$ cat config.mk
export PLATFORM = asap7
export DESIGN_NAME = cache_access_ctrl
export DESIGN_NICKNAME = d
export VERILOG_FILES = /design/src/rtl/cache_ctrl_pkg.sv /design/src/rtl/cache_access_ctrl_rr_arbiter.sv /design/src/rtl/cache_access_ctrl.sv
export SDC_FILE = /design/constraint.sdc
export NUM_CORES = 1
export LEC_CHECK = 0
export BUFFER_PORTS_ARGS = -buffer_cell BUFx4_ASAP7_75t_R
export CORE_UTILIZATION = 55
export CORNER = BC
export DETAILED_ROUTE_END_ITERATION = 8
export PLACE_DENSITY = 0.78
export SLEW_MARGIN = 20
export SYNTH_ARGS = -nofsm -noshare
export SYNTH_HDL_FRONTEND = slang
export SYNTH_SLANG_ARGS = --single-unit
$ cat constraint.sdc
# times in ps, capacitances in fF
create_clock -name clk -period 326 [get_ports clk]
set_input_delay 81.5 -clock clk [delete_from_list [all_inputs] [get_ports clk]]
set_output_delay 81.5 -clock clk [all_outputs]
set_load 3 [all_outputs]
$ cat src/rtl/cache_ctrl_pkg.sv
// Shared types and sizing helpers for the cache access controller.
package cache_ctrl_pkg;

  typedef enum logic [2:0] {
    IDLE   = 3'd0,
    LOOKUP = 3'd1,
    CREAD  = 3'd2,
    MREAD  = 3'd3,
    MWRITE = 3'd4,
    FILL   = 3'd5,
    RESP   = 3'd6
  } state_e;

  localparam int STATE_W = 3;

  function automatic int index_w(input int cache_size);
    return (cache_size > 1) ? $clog2(cache_size) : 1;
  endfunction

  function automatic int tag_w(input int addr_width, input int cache_size);
    return addr_width - index_w(cache_size);
  endfunction

  function automatic int id_w(input int num_req);
    return (num_req > 1) ? $clog2(num_req) : 1;
  endfunction

endpackage

$ cat src/rtl/cache_access_ctrl_rr_arbiter.sv
// Round-robin arbiter: the search starts at i_ptr and wraps, first requester found wins.
module rr_arbiter
  import cache_ctrl_pkg::*;
#(
  parameter int NUM_REQ = 2,
  localparam int ID_W = id_w(NUM_REQ)
) (
  input  logic               i_en,
  input  logic [NUM_REQ-1:0] i_req,
  input  logic [ID_W-1:0]    i_ptr,
  output logic [NUM_REQ-1:0] o_gnt,
  output logic [ID_W-1:0]    o_id
);

  logic [ID_W-1:0] w_idx;
  logic            w_found;

  always_comb begin
    o_gnt   = '0;
    o_id    = '0;
    w_found = 1'b0;
    w_idx   = '0;
    for (int off = 0; off < NUM_REQ; off++) begin
      w_idx = ID_W'((int'(i_ptr) + off) % NUM_REQ);
      if (i_en && !w_found && i_req[w_idx]) begin
        w_found      = 1'b1;
        o_gnt[w_idx] = 1'b1;
        o_id         = w_idx;
      end
    end
  end

endmodule

$ cat src/rtl/cache_access_ctrl.sv
// Shares one direct-mapped cache among NUM_REQ requesters; owns tag/valid state,
// fills misses from backing memory, write-through with write-allocate.
module cache_access_ctrl
  import cache_ctrl_pkg::*;
#(
  parameter int ADDR_WIDTH = 16,
  parameter int DATA_WIDTH = 8,
  parameter int CACHE_SIZE = 16,
  parameter int NUM_REQ    = 2
) (
  input  logic                          clk,
  input  logic                          rst,
  input  logic                          flush,
  input  logic [NUM_REQ-1:0]            req,
  input  logic [NUM_REQ-1:0]            req_we,
  input  logic [NUM_REQ*ADDR_WIDTH-1:0] req_addr,
  input  logic [NUM_REQ*DATA_WIDTH-1:0] req_wdata,
  output logic [NUM_REQ-1:0]            gnt,
  output logic [NUM_REQ-1:0]            rsp_valid,
  output logic [DATA_WIDTH-1:0]         rsp_rdata,
  output logic                          c_cs,
  output logic                          c_we,
  output logic                          c_oe,
  output logic [ADDR_WIDTH-1:0]         c_addr,
  output logic [DATA_WIDTH-1:0]         c_wdata,
  input  logic [DATA_WIDTH-1:0]         c_rdata,
  output logic                          mem_req,
  output logic                          mem_we,
  output logic [ADDR_WIDTH-1:0]         mem_addr,
  output logic [DATA_WIDTH-1:0]         mem_wdata,
  input  logic                          mem_ack,
  input  logic [DATA_WIDTH-1:0]         mem_rdata,
  output logic [STATE_W-1:0]            dbg_state
);

  localparam int INDEX_W = index_w(CACHE_SIZE);
  localparam int TAG_W   = tag_w(ADDR_WIDTH, CACHE_SIZE);
  localparam int ID_W    = id_w(NUM_REQ);

  // Handshakes: req[i] is held by the requester until gnt[i] pulses; mem_req is
  // held by this block until a one-cycle mem_ack, which is ignored in other states.

  state_e                r_state;
  logic [NUM_REQ-1:0]    r_gnt;
  logic [NUM_REQ-1:0]    r_sel;
  logic [NUM_REQ-1:0]    r_rsp_valid;
  logic [DATA_WIDTH-1:0] r_rsp_rdata;
  logic [ID_W-1:0]       r_id;
  logic [ID_W-1:0]       r_rr_ptr;
  logic                  r_we;
  logic [ADDR_WIDTH-1:0] r_addr;
  logic [DATA_WIDTH-1:0] r_wdata;
  logic [DATA_WIDTH-1:0] r_rdata;
  logic                  r_flush_pend;
  logic [CACHE_SIZE-1:0] r_valid;
  logic [TAG_W-1:0]      r_tag [CACHE_SIZE];

  logic                  r_c_cs;
  logic                  r_c_we;
  logic                  r_c_oe;
  logic [ADDR_WIDTH-1:0] r_c_addr;
  logic [DATA_WIDTH-1:0] r_c_wdata;
  logic                  r_mem_req;
  logic                  r_mem_we;
  logic [ADDR_WIDTH-1:0] r_mem_addr;
  logic [DATA_WIDTH-1:0] r_mem_wdata;

  logic                  w_arb_en;
  logic [NUM_REQ-1:0]    w_arb_gnt;
  logic [ID_W-1:0]       w_arb_id;
  logic [INDEX_W-1:0]    w_index;
  logic [TAG_W-1:0]      w_tag;
  logic                  w_hit;
  logic [ID_W-1:0]       w_next_ptr;

  // Arbitration only happens in IDLE with no flush outstanding, so requests wait out a flush.
  assign w_arb_en   = (r_state == IDLE) && !flush && !r_flush_pend;
  assign w_index    = r_addr[INDEX_W-1:0];
  assign w_tag      = r_addr[ADDR_WIDTH-1:INDEX_W];
  assign w_hit      = r_valid[w_index] && (r_tag[w_index] == w_tag);
  assign w_next_ptr = (r_id == ID_W'(NUM_REQ - 1)) ? '0 : r_id + 1'b1;

  rr_arbiter #(
    .NUM_REQ (NUM_REQ)
  ) u_arb (
    .i_en  (w_arb_en),
    .i_req (req),
    .i_ptr (r_rr_ptr),
    .o_gnt (w_arb_gnt),
    .o_id  (w_arb_id)
  );

  always_ff @(posedge clk) begin
    if (rst) begin
      r_state      <= IDLE;
      r_gnt        <= '0;
      r_sel        <= '0;
      r_rsp_valid  <= '0;
      r_rsp_rdata  <= '0;
      r_id         <= '0;
      r_rr_ptr     <= '0;
      r_we         <= 1'b0;
      r_addr       <= '0;
      r_wdata      <= '0;
      r_rdata      <= '0;
      r_flush_pend <= 1'b0;
      r_valid      <= '0;
      for (int i = 0; i < CACHE_SIZE; i++) r_tag[i] <= '0;
      r_c_cs       <= 1'b0;
      r_c_we       <= 1'b0;
      r_c_oe       <= 1'b0;
      r_c_addr     <= '0;
      r_c_wdata    <= '0;
      r_mem_req    <= 1'b0;
      r_mem_we     <= 1'b0;
      r_mem_addr   <= '0;
      r_mem_wdata  <= '0;
    end else begin
      r_gnt       <= '0;
      r_rsp_valid <= '0;
      r_rsp_rdata <= '0;
      if (flush && (r_state != IDLE)) r_flush_pend <= 1'b1;

      case (r_state)
        IDLE: begin
          if (flush || r_flush_pend) begin
            r_valid      <= '0;
            r_flush_pend <= 1'b0;
          end else if (|w_arb_gnt) begin
            r_gnt   <= w_arb_gnt;
            r_sel   <= w_arb_gnt;
            r_id    <= w_arb_id;
            r_we    <= req_we[w_arb_id];
            r_addr  <= req_addr[int'(w_arb_id)*ADDR_WIDTH +: ADDR_WIDTH];
            r_wdata <= req_wdata[int'(w_arb_id)*DATA_WIDTH +: DATA_WIDTH];
            r_state <= LOOKUP;
          end
        end

        LOOKUP: begin
          if (r_we) begin
            r_mem_req   <= 1'b1;
            r_mem_we    <= 1'b1;
            r_mem_addr  <= r_addr;
            r_mem_wdata <= r_wdata;
            r_state     <= MWRITE;
          end else if (w_hit) begin
            r_c_cs   <= 1'b1;
            r_c_oe   <= 1'b1;
            r_c_addr <= r_addr;
            r_state  <= CREAD;
          end else begin
            r_mem_req   <= 1'b1;
            r_mem_we    <= 1'b0;
            r_mem_addr  <= r_addr;
            r_mem_wdata <= '0;
            r_state     <= MREAD;
          end
        end

        CREAD: begin
          r_rdata     <= c_rdata;
          r_c_cs      <= 1'b0;
          r_c_oe      <= 1'b0;
          r_c_addr    <= '0;
          r_rsp_valid <= r_sel;
          r_rsp_rdata <= c_rdata;
          r_state     <= RESP;
        end

        MREAD, MWRITE: begin
          if (mem_ack) begin
            r_rdata     <= mem_rdata;
            r_mem_req   <= 1'b0;
            r_mem_we    <= 1'b0;
            r_mem_addr  <= '0;
            r_mem_wdata <= '0;
            r_c_cs      <= 1'b1;
            r_c_we      <= 1'b1;
            r_c_addr    <= r_addr;
            r_c_wdata   <= r_we ? r_wdata : mem_rdata;
            r_state     <= FILL;
          end
        end

        // The fill marks the line valid even if a flush arrived meanwhile;
        // the pending flush clears it again once back in IDLE.
        FILL: begin
          r_tag[w_index]   <= w_tag;
          r_valid[w_index] <= 1'b1;
          r_c_cs           <= 1'b0;
          r_c_we           <= 1'b0;
          r_c_addr         <= '0;
          r_c_wdata        <= '0;
          r_rsp_valid      <= r_sel;
          r_rsp_rdata      <= r_we ? '0 : r_rdata;
          r_state          <= RESP;
        end

        RESP: begin
          r_rr_ptr <= w_next_ptr;
          r_state  <= IDLE;
        end

        default: r_state <= IDLE;
      endcase
    end
  end

  assign gnt       = r_gnt;
  assign rsp_valid = r_rsp_valid;
  assign rsp_rdata = r_rsp_rdata;
  assign c_cs      = r_c_cs;
  assign c_we      = r_c_we;
  assign c_oe      = r_c_oe;
  assign c_addr    = r_c_addr;
  assign c_wdata   = r_c_wdata;
  assign mem_req   = r_mem_req;
  assign mem_we    = r_mem_we;
  assign mem_addr  = r_mem_addr;
  assign mem_wdata = r_mem_wdata;
  assign dbg_state = r_state;

endmodule

# ---- After elaboration in Yosys (flattened, before gate mapping)
# Memories as Yosys holds them, arrays and structs flattened. A register that Yosys moved wholly into a read port is not among the register bits.
# Cells that the tools add are included.
dict set report op_classes {
  shift 2
  eq_ne 14
  addsub 2
  order_cmp 7
  reduce_logical 36
  n_bitwise 6
  n_mux 73
}
# operator count
set ops {}
lappend ops {{16-bit two-way mux} 7}
lappend ops {{16-bit one-hot mux with 2 select lines} 2}
lappend ops {{8-bit one-hot mux with 2 select lines} 4}
lappend ops {{8-bit two-way mux} 7}
lappend ops {{16-bit one-hot mux with 3 select lines} 1}
lappend ops {{1-bit two-way mux} 32}
lappend ops {{32-bit by 6-bit indexed part select with 16-bit output} 1}
lappend ops {{16-bit OR} 1}
lappend ops {{16-bit by 5-bit indexed part select with 8-bit output} 1}
lappend ops {{12-bit == test} 1}
lappend ops {{12-bit two-way mux} 1}
lappend ops {{3-bit two-way mux} 4}
lappend ops {{4-bit two-way mux} 3}
lappend ops {{3-bit one-hot mux with 4 select lines} 1}
lappend ops {{3-bit AND reduction} 4}
lappend ops {{12-bit OR reduction} 1}
lappend ops {{1-bit logical AND} 10}
lappend ops {{2-bit nonzero test} 5}
lappend ops {{3-bit == test, second input constant} 3}
lappend ops {{2-bit inequality test, second input constant} 4}
lappend ops {{1-bit one-hot mux with 2 select lines} 4}
lappend ops {{2-bit OR reduction} 4}
lappend ops {{3-bit by 2-bit == test with 1-bit output, second input constant} 2}
lappend ops {{1-bit by 2-bit < comparator with 1-bit output, second input constant} 3}
lappend ops {{21 further kinds} 34}
dict set report totals {
  regBits 122
  input_bits 72
  memories 1
  ram_bits 192
  wordCells 163
}
# name words word_bits rd rd_clocked_by_memory_dff write_ports line_no
set mem_list {}
lappend mem_list {r_tag 16 12 1 1 16 cache_access_ctrl.sv:56} ;# logic [TAG_W-1:0] r_tag [CACHE_SIZE];

# ---- Logic depth before layout (Yosys ltp)
# Gate-level depths: netlist of run 1.
dict set report logic_depth {
  word_depth 13
  mapped_depth 14
  mapped_depth_nobuf 10
}

# ---- By module
# Synthesis of run 1 repeated with hierarchy kept, for this count alone.
dict set report hier_totals {
  hier_cells 1728
  area_unflattened_um2 223.905
}
# mod cells_per_inst seq_area_each_um2 area_per_inst_um2 instances
set by_module_without_submodules {}
lappend by_module_without_submodules {cache_access_ctrl 1723 92.729 223.482 1}
lappend by_module_without_submodules {rr_arbiter 5 0.000 0.423 1}

# ---- Least setup slack after synthesis of run 1
# No wires, ideal clock.
dict set report synth_path {
  path_type {flip-flop to flip-flop}
  start {reg (tool-made name)}
  end {reg r_c_addr[14] (netlist: c_addr[14])}
  setup_time_ps 15.2
  required_ps 310.8
  arrival_ps 319.7
  n_path_buf 3
  synth_period_minus_slack_ps 334.9
  path_slack_ps -8.9
  stages_incl_launch_ff 14
  path_cell_list {DFFHQNx1 > INVx2 > AND2x2 > BUFx3 > OA211x2 > OR4x1 > AO32x1 > OR5x1 > OR5x1 > OA21x2 > BUFx4f > BUFx6f > NAND2x1 > OA211x2}
}
# element line_no
set synth_lines {}
lappend synth_lines {{end signal, assigned} cache_access_ctrl.sv:150} ;# r_c_addr <= r_addr;
lappend synth_lines {{end signal, assigned} cache_access_ctrl.sv:180} ;# r_c_addr <= r_addr;
lappend synth_lines {{end, declared} cache_access_ctrl.sv:61} ;# logic [ADDR_WIDTH-1:0] r_c_addr;

==> reports/qor.yml, run 1 <==
grt_max_degree: 124
drtIter0Drc: 493
fin_util: 0.623
seq_power_share: 0.373
period_share: 1.08
ctsRootBufferMaster: "BUFx4"
critPathSlowestCell: "DFFHQNx3"
hpwl_um: 3720
yosys_warnings: 1
yosys_register_bits: 317
num_vias: 16800
slew_headroom: 0.412
fmax_ghz: 2.84
syn-cell-area_um2: 226
rsz0062_at_grt: "yes"
switchingPower_mw: 1.54
worst-setup-path-type: "reg -> reg"
area_growth_pct: 11.3
grt.overflow.total: 0
cts_tree: "done"
synthesis.nets: 1847
cp.required_ps: 387
irDropWorstVdd_mv: 6.37
via_per_inst: 8.16
place_congestion: 0.600
r2r_setup_slack_ps: -26
tightest_slew_ps: 188
dieArea_um2: 497
p_comb_frac: 0.380
gr-max-usage-layer: "M2"
hold_path_depth: 2
io_pins: 140
gr-usage-m4: 0.0453
p_leak_nw: 170
avgSynthCellArea_um2: 0.128
cpPeakStageDelay_ps: 54
clock_skew_ps: 5.51
start_util: 0.559
synth.distinct_cells: 36
die_h_um: 22.3
cts_made_buffers: 37
ctsLongestPathBuffers: 3
hold_viol: 0
worst_setup_path_end_kind: "register"
status: "finished with violations"
crit_path_max_fanout: 7
chipWidth_um: 22.3
drive_gt1_frac: 0.317
hold_path_startpoint: "rst"
async_flop_share: 0
p_per_area_nw_per_um2: 18300
critPathTopFamily: "simple AND/OR/NAND/NOR gates"
core-area_um2: 405
diodes: 0
drt_pass1_iterations: 5
hold_buffers: 0
r2r-end: "mem_we"
layout_commonest_cell: "DFFHQNx1"
clock_sinks: 317
grt_pass1_vias: 15100
violations: "negative setup slack"
h-tree-depth: 2
route.final.wire_length_um: 5480
place_ws_ps: -25.9
use_m3: 0.262
synthCells: 1775
wl_per_cell_um: 2.66
setup_violations: 43
cp-start-kind: "register"
worst_hold_path_type: "in -> reg"
clk_pin_slew_ps: 13
maxCapViolCount: 0
m2_usage: 0.292
mostFrequentLayoutCells: "314 x DFFHQNx1, 242 x OR3x1, 217 x OAI21x1"
setup_slack_ps: -25.9
crit_buf_inv: 5
synth-main-ff-cell: "DFFHQNx1"
p_clk_frac: 0.247
cp.depth: 14
crit_arrival_ps: 413
clock_latency_ps: 74
drc: 0
swShare: 0.333
nets: 1959
grt.total_usage: 0.130
grt_pass1_wl_um: 8300
rr_worst_depth: 14
power_mw: 4.62
p_int_mw: 3.08
numPortBuffers: 139
finalMaxSlewViolations: 0
drtAntennaViolNets: 0
synth_seq_area_share: 0.408
path_cells: "BUFx6f > INVx3 > BUFx2 > BUFx3 > NAND2x1 > AO33x2 > OR3x1 > AO21x1 > XNOR2x2 > OR4x1 > OA21x2 > BUFx6f > OR4x1 > OAI21x1"
fin_crit_ps: 352
rows: 74
hold_end: "c_oe"
-- power groups by stage --
| stage | Combinational (mW) | Clock (mW) | Sequential [mW] |
|---|---|---|---|
| detailed placement | 1.67 | 0 | 1.77 |
| CTS | 1.71 | 1.14 | 1.73 |
| global route | 1.81 | 1.19 | 1.73 |
| global placement | 1.66 | 0 | 1.77 |
| floorplan | 1.39 | 0 | 1.74 |
| finish | 1.75 | 1.14 | 1.73 |
-- stage by stage --
step / setup TNS (ps) / cell area, µm² / hold slack (ps) / std cells
2_1_floorplan: 0 / 227 / 35.2 / 1775
3_5_place_dp: -926 / 241 / 36.6 / 1979
6_report: -958 / 252 / 32.3 / 2057
3_3_place_gp: -918 / 241 / 36.3 / 1979
5_1_grt: -1227 / 252 / 27.4 / 2057
4_1_cts: -704 / 251 / 30.3 / 2047
-- state kept, by name, indices dropped and copies added (netlist names), 2 cells and up, named ones only --
signal	cells
c_wdata	8
r_addr	16
mem_addr	16
r_wdata	8
c_addr	16
dbg_state	3
r_valid	16
rsp_rdata	8
gnt	2
mem_wdata	8
r_rdata	8
rsp_valid	2
r_tag	192
r_sel	2
-- layout make-up --
class	instances	area, µm²
clock buffers	61	8.46
fillers	1963	153
inverters	191	8.41
multi-input cells	1094	112
flip-flops and latches	317	92.5
well taps	148	4.32
repair buffers	246	26.2
-- worst max path at each step --
stage | startpoint | end
global placement | register | mem_addr[11]
CTS | register | mem_we
floorplan | register | mem_wdata[0]
finish | register | mem_we
detailed placement | register | mem_addr[9]
global route | register | mem_we
-- kinds of logic after synthesis --
group           Yosys count  synth area share
buf+inv                 364            0.0971
compound gates          500             0.256
flops                   317             0.408
xor+xnor                  5           0.00354
simple gates            589             0.235
-- synthesized netlist by cell type (8+ instances only) --
| cell type | instances | area [µm²] |
|---|---|---|
| NAND2x1 | 156 | 13.6 |
| DFFHQNx1 | 317 | 92.4 |
| NOR2x1 | 11 | 0.962 |
| BUFx6f | 11 | 1.60 |
| BUFx2 | 154 | 11.2 |
| AND3x1 | 20 | 1.75 |
| OR4x1 | 29 | 2.96 |
| OR3x1 | 242 | 21.2 |
| INVx1 | 190 | 8.31 |
| OAI21x1 | 217 | 25.3 |
| OA211x2 | 133 | 15.5 |
| OA21x2 | 31 | 3.16 |
| AO21x1 | 46 | 4.02 |
| OR2x2 | 23 | 2.01 |
| OAI22x1 | 9 | 1.31 |
| NOR3x1 | 13 | 2.08 |
| AO32x1 | 12 | 1.40 |
| AO22x1 | 8 | 1.05 |
| AND2x2 | 83 | 7.26 |
| AOI21x1 | 19 | 2.22 |
-- timing repair --
action | in CTS | in global routing
gates resized for setup | 20 | 15
setup buffers | 4 | 6
gates cloned | 3 | 4
endpoints found under the setup margin | 43 | 45
pin swaps | 3 | 4
-- routing by layer --
layer	wire length, µm	vias to the layer above
M7	0	-
M1	-	6285
M5	196	4
M2	1860	9105
M3	2690	1213
M4	720	188
M6	2	0
No activity file was read; power rests on OpenSTA's default activity.
==> inputs of run 2 (changes only) <==
GPL_ROUTABILITY_DRIVEN = 0   (was not set)
GPL_TIMING_DRIVEN = 0   (was not set)
==> reports/qor.yml, run 2 (synthesized netlist as in run 1, its figures left out) <==
drive_gt1_frac: 0.346  # was 0.317
critPathTopFamily: "simple AND/OR/NAND/NOR gates"  # unchanged
numPortBuffers: 138  # was 139
diodes: 0  # unchanged
drc: 0  # unchanged
h-tree-depth: 2  # unchanged
crit_arrival_ps: 432  # was 413 ps
wl_per_cell_um: 2.94  # was 2.66 µm
die_h_um: 22.3  # unchanged
setup_slack_ps: -41.1  # was -25.9 ps
cts_tree: "done"  # unchanged
cts_made_buffers: 38  # was 37
nets: 2043  # was 1959
grt.total_usage: 0.149  # was 0.130
rsz0062_at_grt: "yes"  # unchanged
rows: 74  # unchanged
worst_hold_path_type: "in -> reg"  # unchanged
critPathSlowestCell: "DFFHQNx2"  # was DFFHQNx3
path_cells: "INVx3 > AND2x4 > BUFx6f > OA211x2 > OR4x1 > AO32x1 > OR5x1 > OR5x1 > OA21x2 > BUFx6f > BUFx12f > NOR3x1 > OR2x2"  # was BUFx6f > INVx3 > BUFx2 > BUFx3 > NAND2x1 > AO33x2 > OR3x1 > AO21x1 > XNOR2x2 > OR4x1 > OA21x2 > BUFx6f > OR4x1 > OAI21x1
top_register: "r_tag"  # unchanged
tightest_slew_ps: 88.4  # was 188 ps
route.final.wire_length_um: 6300  # was 5480 µm
dieArea_um2: 497  # unchanged
hold_path_startpoint: "req_wdata[9]"  # was rst
worst-setup-path-type: "reg -> reg"  # unchanged
crit_path_max_fanout: 10  # was 7
m2_usage: 0.331  # was 0.292
cp-start-kind: "register"  # unchanged
cpPeakStageDelay_ps: 56  # was 54 ps
chipWidth_um: 22.3  # unchanged
start_util: 0.559  # unchanged
worst_setup_path_end_kind: "register"  # unchanged
crit_buf_inv: 4  # was 5
grt_pass1_vias: 15900  # was 15100
grt_max_degree: 12  # was 124
area_growth_pct: 14.1  # was 11.3%
grt.overflow.total: 0  # unchanged
grt_pass1_wl_um: 9220  # was 8300 µm
clk_pin_slew_ps: 13  # about the same
clock_latency_ps: 76  # was 74 ps
ctsRootBufferMaster: "BUFx4"  # unchanged
drtAntennaViolNets: 0  # unchanged
status: "finished with violations"  # unchanged
ctsLongestPathBuffers: 3  # unchanged
num_vias: 17800  # was 16800
p_leak_nw: 175  # was 170 nW
hpwl_um: 4560  # was 3720 µm
clock_sinks: 317  # unchanged
violations: "negative setup slack"  # unchanged
nFillCells: 2028  # was 1963
fmax_ghz: 2.72  # was 2.84 GHz
gr-max-usage-layer: "M2"  # unchanged
via_per_inst: 8.30  # was 8.16
fin_crit_ps: 367  # was 352 ps
io_pins: 140  # unchanged
drt_pass1_iterations: 4  # was 5
cp.required_ps: 390  # was 387 ps
gr-usage-m4: 0.0613  # was 0.0453
hold_viol: 0  # unchanged
maxCapViolCount: 0  # unchanged
largest_register_ffs: 192  # unchanged
setup_violations: 44  # was 43
fin_util: 0.638  # was 0.623
clock_skew_ps: 5.47  # was 5.51 ps
period_share: 1.13  # was 1.08
hold_buffers: 0  # unchanged
finalMaxSlewViolations: 0  # unchanged
irDropWorstVdd_mv: 5.70  # was 6.37 mV
setup_tns_ps: -1553  # was -958 ps
core-area_um2: 405  # unchanged
mostFrequentLayoutCells: "316 x DFFHQNx1, 242 x OR3x1, 217 x OAI21x1"  # was 314 x DFFHQNx1, 242 x OR3x1, 217 x OAI21x1
layout_commonest_cell: "DFFHQNx1"  # unchanged
p_per_area_nw_per_um2: 18800  # was 18300 nW/µm²
place_ws_ps: -49.1  # was -25.9 ps
use_m3: 0.297  # was 0.262
drtIter0Drc: 436  # was 493
slew_headroom: 0.724  # was 0.412
## run 2: changes by cell type in the layout (fill, tap and decap cells not counted), moves of 3 or more
cell	delta
BUFx8	+4
BUFx12f	+4
BUFx6f	-16
BUFx2	+140
BUFx4f	-3
BUFx3	-41
## run 2: area by class of cell
cell class              instances  area [µm²]  share of cell area
plain buffers                 173        15.2              0.0589
clock buffers                  66        9.54              0.0369
inverters                     191        8.41              0.0326
multi-input cells            1094         112               0.435
flip-flops and latches        317        92.5               0.358
well taps                     148        4.32              0.0167
repair buffers                156        16.0              0.0621
## run 2: worst paths after layout
check / endpoint / slack [ps] / cells past startpoint
setup / recovery: c_addr[8] / -41 / 13
hold / removal: r_wdata[1] / 32 / 2
setup reg to reg: c_addr[8] / -41 / 13
hold reg to reg: r_valid[15] / 37 / 1
## run 2: stage by stage
stage	hold slack, ps	std cells	cell area, µm²	total power [mW]
CTS	29.8	2144	258	4.81
global placement	36.3	2061	246	3.49
detailed placement	36.6	2061	246	3.50
floorplan	35.2	1775	227	3.13
finish	31.5	2145	258	4.85
global route	26.9	2145	258	4.95
## run 2: where the power goes
part	internal (mW)	total [mW]	switching [mW]	leakage [nW]
clock	0.717	1.25	0.537	7.95
sequential	1.65	1.71	0.0654	52.3
combinational	0.852	1.88	1.03	114
total	3.21	4.85	1.64	175
## run 2: worst register-to-register path, stage delays in order (launching register included)
cell	delay, ps
DFFHQNx2	56
INVx3	21
AND2x4	19
BUFx6f	15
OA211x2	30
OR4x1	34
AO32x1	27
OR5x1	37
OR5x1	34
OA21x2	19
BUFx6f	18
BUFx12f	19
NOR3x1	10
OR2x2	17
## run 2: metal layers
layer / up-vias / wire length, µm / part of all wire
M6: 0 / 10 / 0.0016
M3: 1677 / 2980 / 0.47
M7: - / 0 / 0
M5: 6 / 246 / 0.039
M2: 9417 / 2090 / 0.33
M1: 6457 / - / -
M4: 239 / 977 / 0.16
## run 2: repair_timing
| item | in CTS | in global routing |
|---|---|---|
| setup endpoints to repair | 43 | 43 |
| cloned | 3 | 0 |
| pin swaps | 10 | 0 |
| gates resized for setup | 37 | 0 |
| setup buffers | 14 | 1 |
==> inputs of run 3 (changes only) <==
CORE_UTILIZATION = 30   (was 55)
PLACE_DENSITY = 0.48   (was 0.78)
==> reports/qor.yml, run 3 (synthesized netlist as in run 1, its figures left out) <==
dr_wl_m4_um: 625  # was 977 µm
die_h_um: 29.5  # was 22.3 µm
via_per_inst: 7.90  # was 8.30
numPortBuffers: 138  # unchanged
layout_commonest_cell: "DFFHQNx1"  # unchanged
nFillCells: 3606  # was 2028
hold_buffers: 0  # unchanged
place_area_um2: 249  # was 246 µm²
dr_wl_m3_um: 3360  # was 2980 µm
tightest_slew_ps: 85.8  # was 88.4 ps
worst_hold_path_type: "in -> reg"  # unchanged
dieArea_um2: 868  # was 497 µm²
drtIter0Drc: 376  # was 436
top_register: "r_tag"  # unchanged
switchingPower_mw: 1.70  # was 1.64 mW
p_clk_frac: 0.250  # was 0.259
violations: "negative setup slack"  # unchanged
nets: 2039  # was 2043
cp-start-kind: "register"  # unchanged
ctsLongestPathBuffers: 3  # unchanged
h-tree-depth: 1  # was 2
crit_path_max_fanout: 10  # unchanged
clock_skew_ps: 9.49  # was 5.47 ps
drive_gt1_frac: 0.344  # was 0.346
diodes: 0  # unchanged
wl_m2_um: 3110  # was 2090 µm
finalMaxSlewViolations: 0  # unchanged
irDropWorstVdd_mv: 8.13  # was 5.70 mV
drt_pass1_iterations: 4  # unchanged
drc: 0  # unchanged
crit_end: "c_addr[6]"  # was c_addr[8]
ctsRootBufferMaster: "BUFx8"  # was BUFx4
largest_register_ffs: 192  # unchanged
grt_pass1_vias: 15400  # was 15900
r2r-end: "c_addr[6]"  # was c_addr[8]
worst_setup_path_end_kind: "register"  # unchanged
p_leak_nw: 178  # was 175 nW
grt_max_degree: 24  # was 12
status: "finished with violations"  # unchanged
cp.required_ps: 387  # was 390 ps
fmax_ghz: 2.66  # was 2.72 GHz
hold_viol: 0  # unchanged
num_vias: 17600  # was 17800
route.final.wire_length_um: 7250  # was 6300 µm
worst-setup-path-type: "reg -> reg"  # unchanged
grt_pass1_wl_um: 10100  # was 9220 µm
slew_headroom: 0.732  # was 0.724
power_mw: 4.89  # was 4.85 mW
grt.total_usage: 0.0977  # was 0.149
clock_sinks: 317  # unchanged
rr_worst_depth: 13  # unchanged
area_growth_pct: 15.9  # was 14.1%
place_ws_ps: -59.0  # was -49.1 ps
wl_per_cell_um: 3.25  # was 2.94 µm
r2r_setup_slack_ps: -50  # was -41 ps
fin_crit_ps: 376  # was 367 ps
grt.overflow.total: 0  # unchanged
setup_violations: 45  # was 44
p_per_area_nw_per_um2: 18600  # was 18800 nW/µm²
cts_made_buffers: 19  # was 38
crit_arrival_ps: 437  # was 432 ps
maxCapViolCount: 0  # unchanged
setup_slack_ps: -50.5  # was -41.1 ps
seq_power_share: 0.350  # was 0.353
chipWidth_um: 29.5  # was 22.3 µm
p_int_mw: 3.19  # was 3.21 mW
hpwl_um: 5440  # was 4560 µm
highest_layer: "M5"  # was M6
io_pins: 140  # unchanged
rows: 101  # was 74
core-area_um2: 748  # was 405 µm²
rsz0062_at_grt: "yes"  # unchanged
mostFrequentLayoutCells: "315 x DFFHQNx1, 242 x OR3x1, 217 x OAI21x1"  # was 316 x DFFHQNx1, 242 x OR3x1, 217 x OAI21x1
drtAntennaViolNets: 0  # unchanged
clk_pin_slew_ps: 19  # was 13 ps
stdcell_area_um2: 262  # was 258 µm²
swShare: 0.347  # was 0.337
clock_latency_ps: 73  # was 76 ps
period_share: 1.15  # was 1.13
p_comb_frac: 0.400  # was 0.389
start_util: 0.303  # was 0.559
cts_tree: "done"  # unchanged
run 3: cell types whose count changed in the layout (fill, tap and decap cells not counted), moves of 3 or more:
cell     delta
BUFx8      -33
BUFx2      -13
BUFx16f    +16
BUFx6f      +6
BUFx3       +5
NAND2x1     -4
NAND2x2     +4
BUFx12f     +3
BUFx4       -5
run 3: power groups by stage:
| stage | Clock [mW] | Sequential [mW] | Combinational [mW] |
|---|---|---|---|
| detailed placement | 0 | 1.76 | 1.78 |
| finish | 1.22 | 1.71 | 1.96 |
| floorplan | 0 | 1.74 | 1.39 |
| global placement | 0 | 1.76 | 1.78 |
| global route | 1.28 | 1.71 | 2.02 |
| CTS | 1.24 | 1.71 | 1.95 |
run 3: worst min path at each step:
stage / to / slack, ps / depth (start not counted) / startpoint
2_1_floorplan: c_cs / 35 / 1 / c_cs
4_1_cts: r_wdata[3] / 31 / 2 / req_wdata[11]
5_1_grt: r_addr[11] / 31 / 2 / req_addr[27]
6_report: r_addr[8] / 33 / 2 / req_addr[24]
3_5_place_dp: r_valid[3] / 37 / 1 / r_valid[3]
3_3_place_gp: r_valid[7] / 36 / 1 / r_valid[7]
run 3: critical path, cell delays in order (launching register included):
cell and delay, ps:
DFFHQNx1 50, INVx3 15, BUFx3 27, OA211x2 32
OA211x2 23, AO221x1 25, XNOR2x2 19, OR5x1 34
OR4x1 32, BUFx3 17, OA21x2 29, BUFx12f 20
NAND2x2 7, OA211x2 20
run 3: timing repair:
action,in CTS,in global routing
setup buffers,22,5
pin swaps,19,4
gates cloned,7,0
setup endpoints to repair,45,45
resized for setup,59,2
run 3: metal layers:
metal / global-route usage / vias to the layer above
M4: 0.0271 / 147
M5: 0.0134 / 0
M6: 0 / 0
M3: 0.192 / 1034
M1: - / 6435
M7: 0 / -
M2: 0.243 / 10000
run 3: final cells by class:
type / count / area (µm²) / area share
buffer: 172 / 15.7 / 0.0597
clock buffer: 30 / 7.68 / 0.0293
clock inverter: 4 / 0.612 / 0.00233
inverter: 191 / 8.44 / 0.0322
multi-input combinational: 1094 / 113 / 0.429
sequential: 317 / 92.5 / 0.352
tap: 253 / 7.38 / 0.0281
timing repair buffer: 172 / 17.7 / 0.0674
run 3: per-stage QoR:
stage / hold slack, ps / util / setup TNS [ps] / cells
global route: 30.6 / 0.351 / -2230 / 2233
detailed placement: 36.6 / 0.332 / -2361 / 2166
finish: 32.5 / 0.351 / -1987 / 2233
CTS: 30.9 / 0.350 / -1786 / 2228
global placement: 36.3 / 0.332 / -2426 / 2166
floorplan: 35.2 / - / 0 / 1775
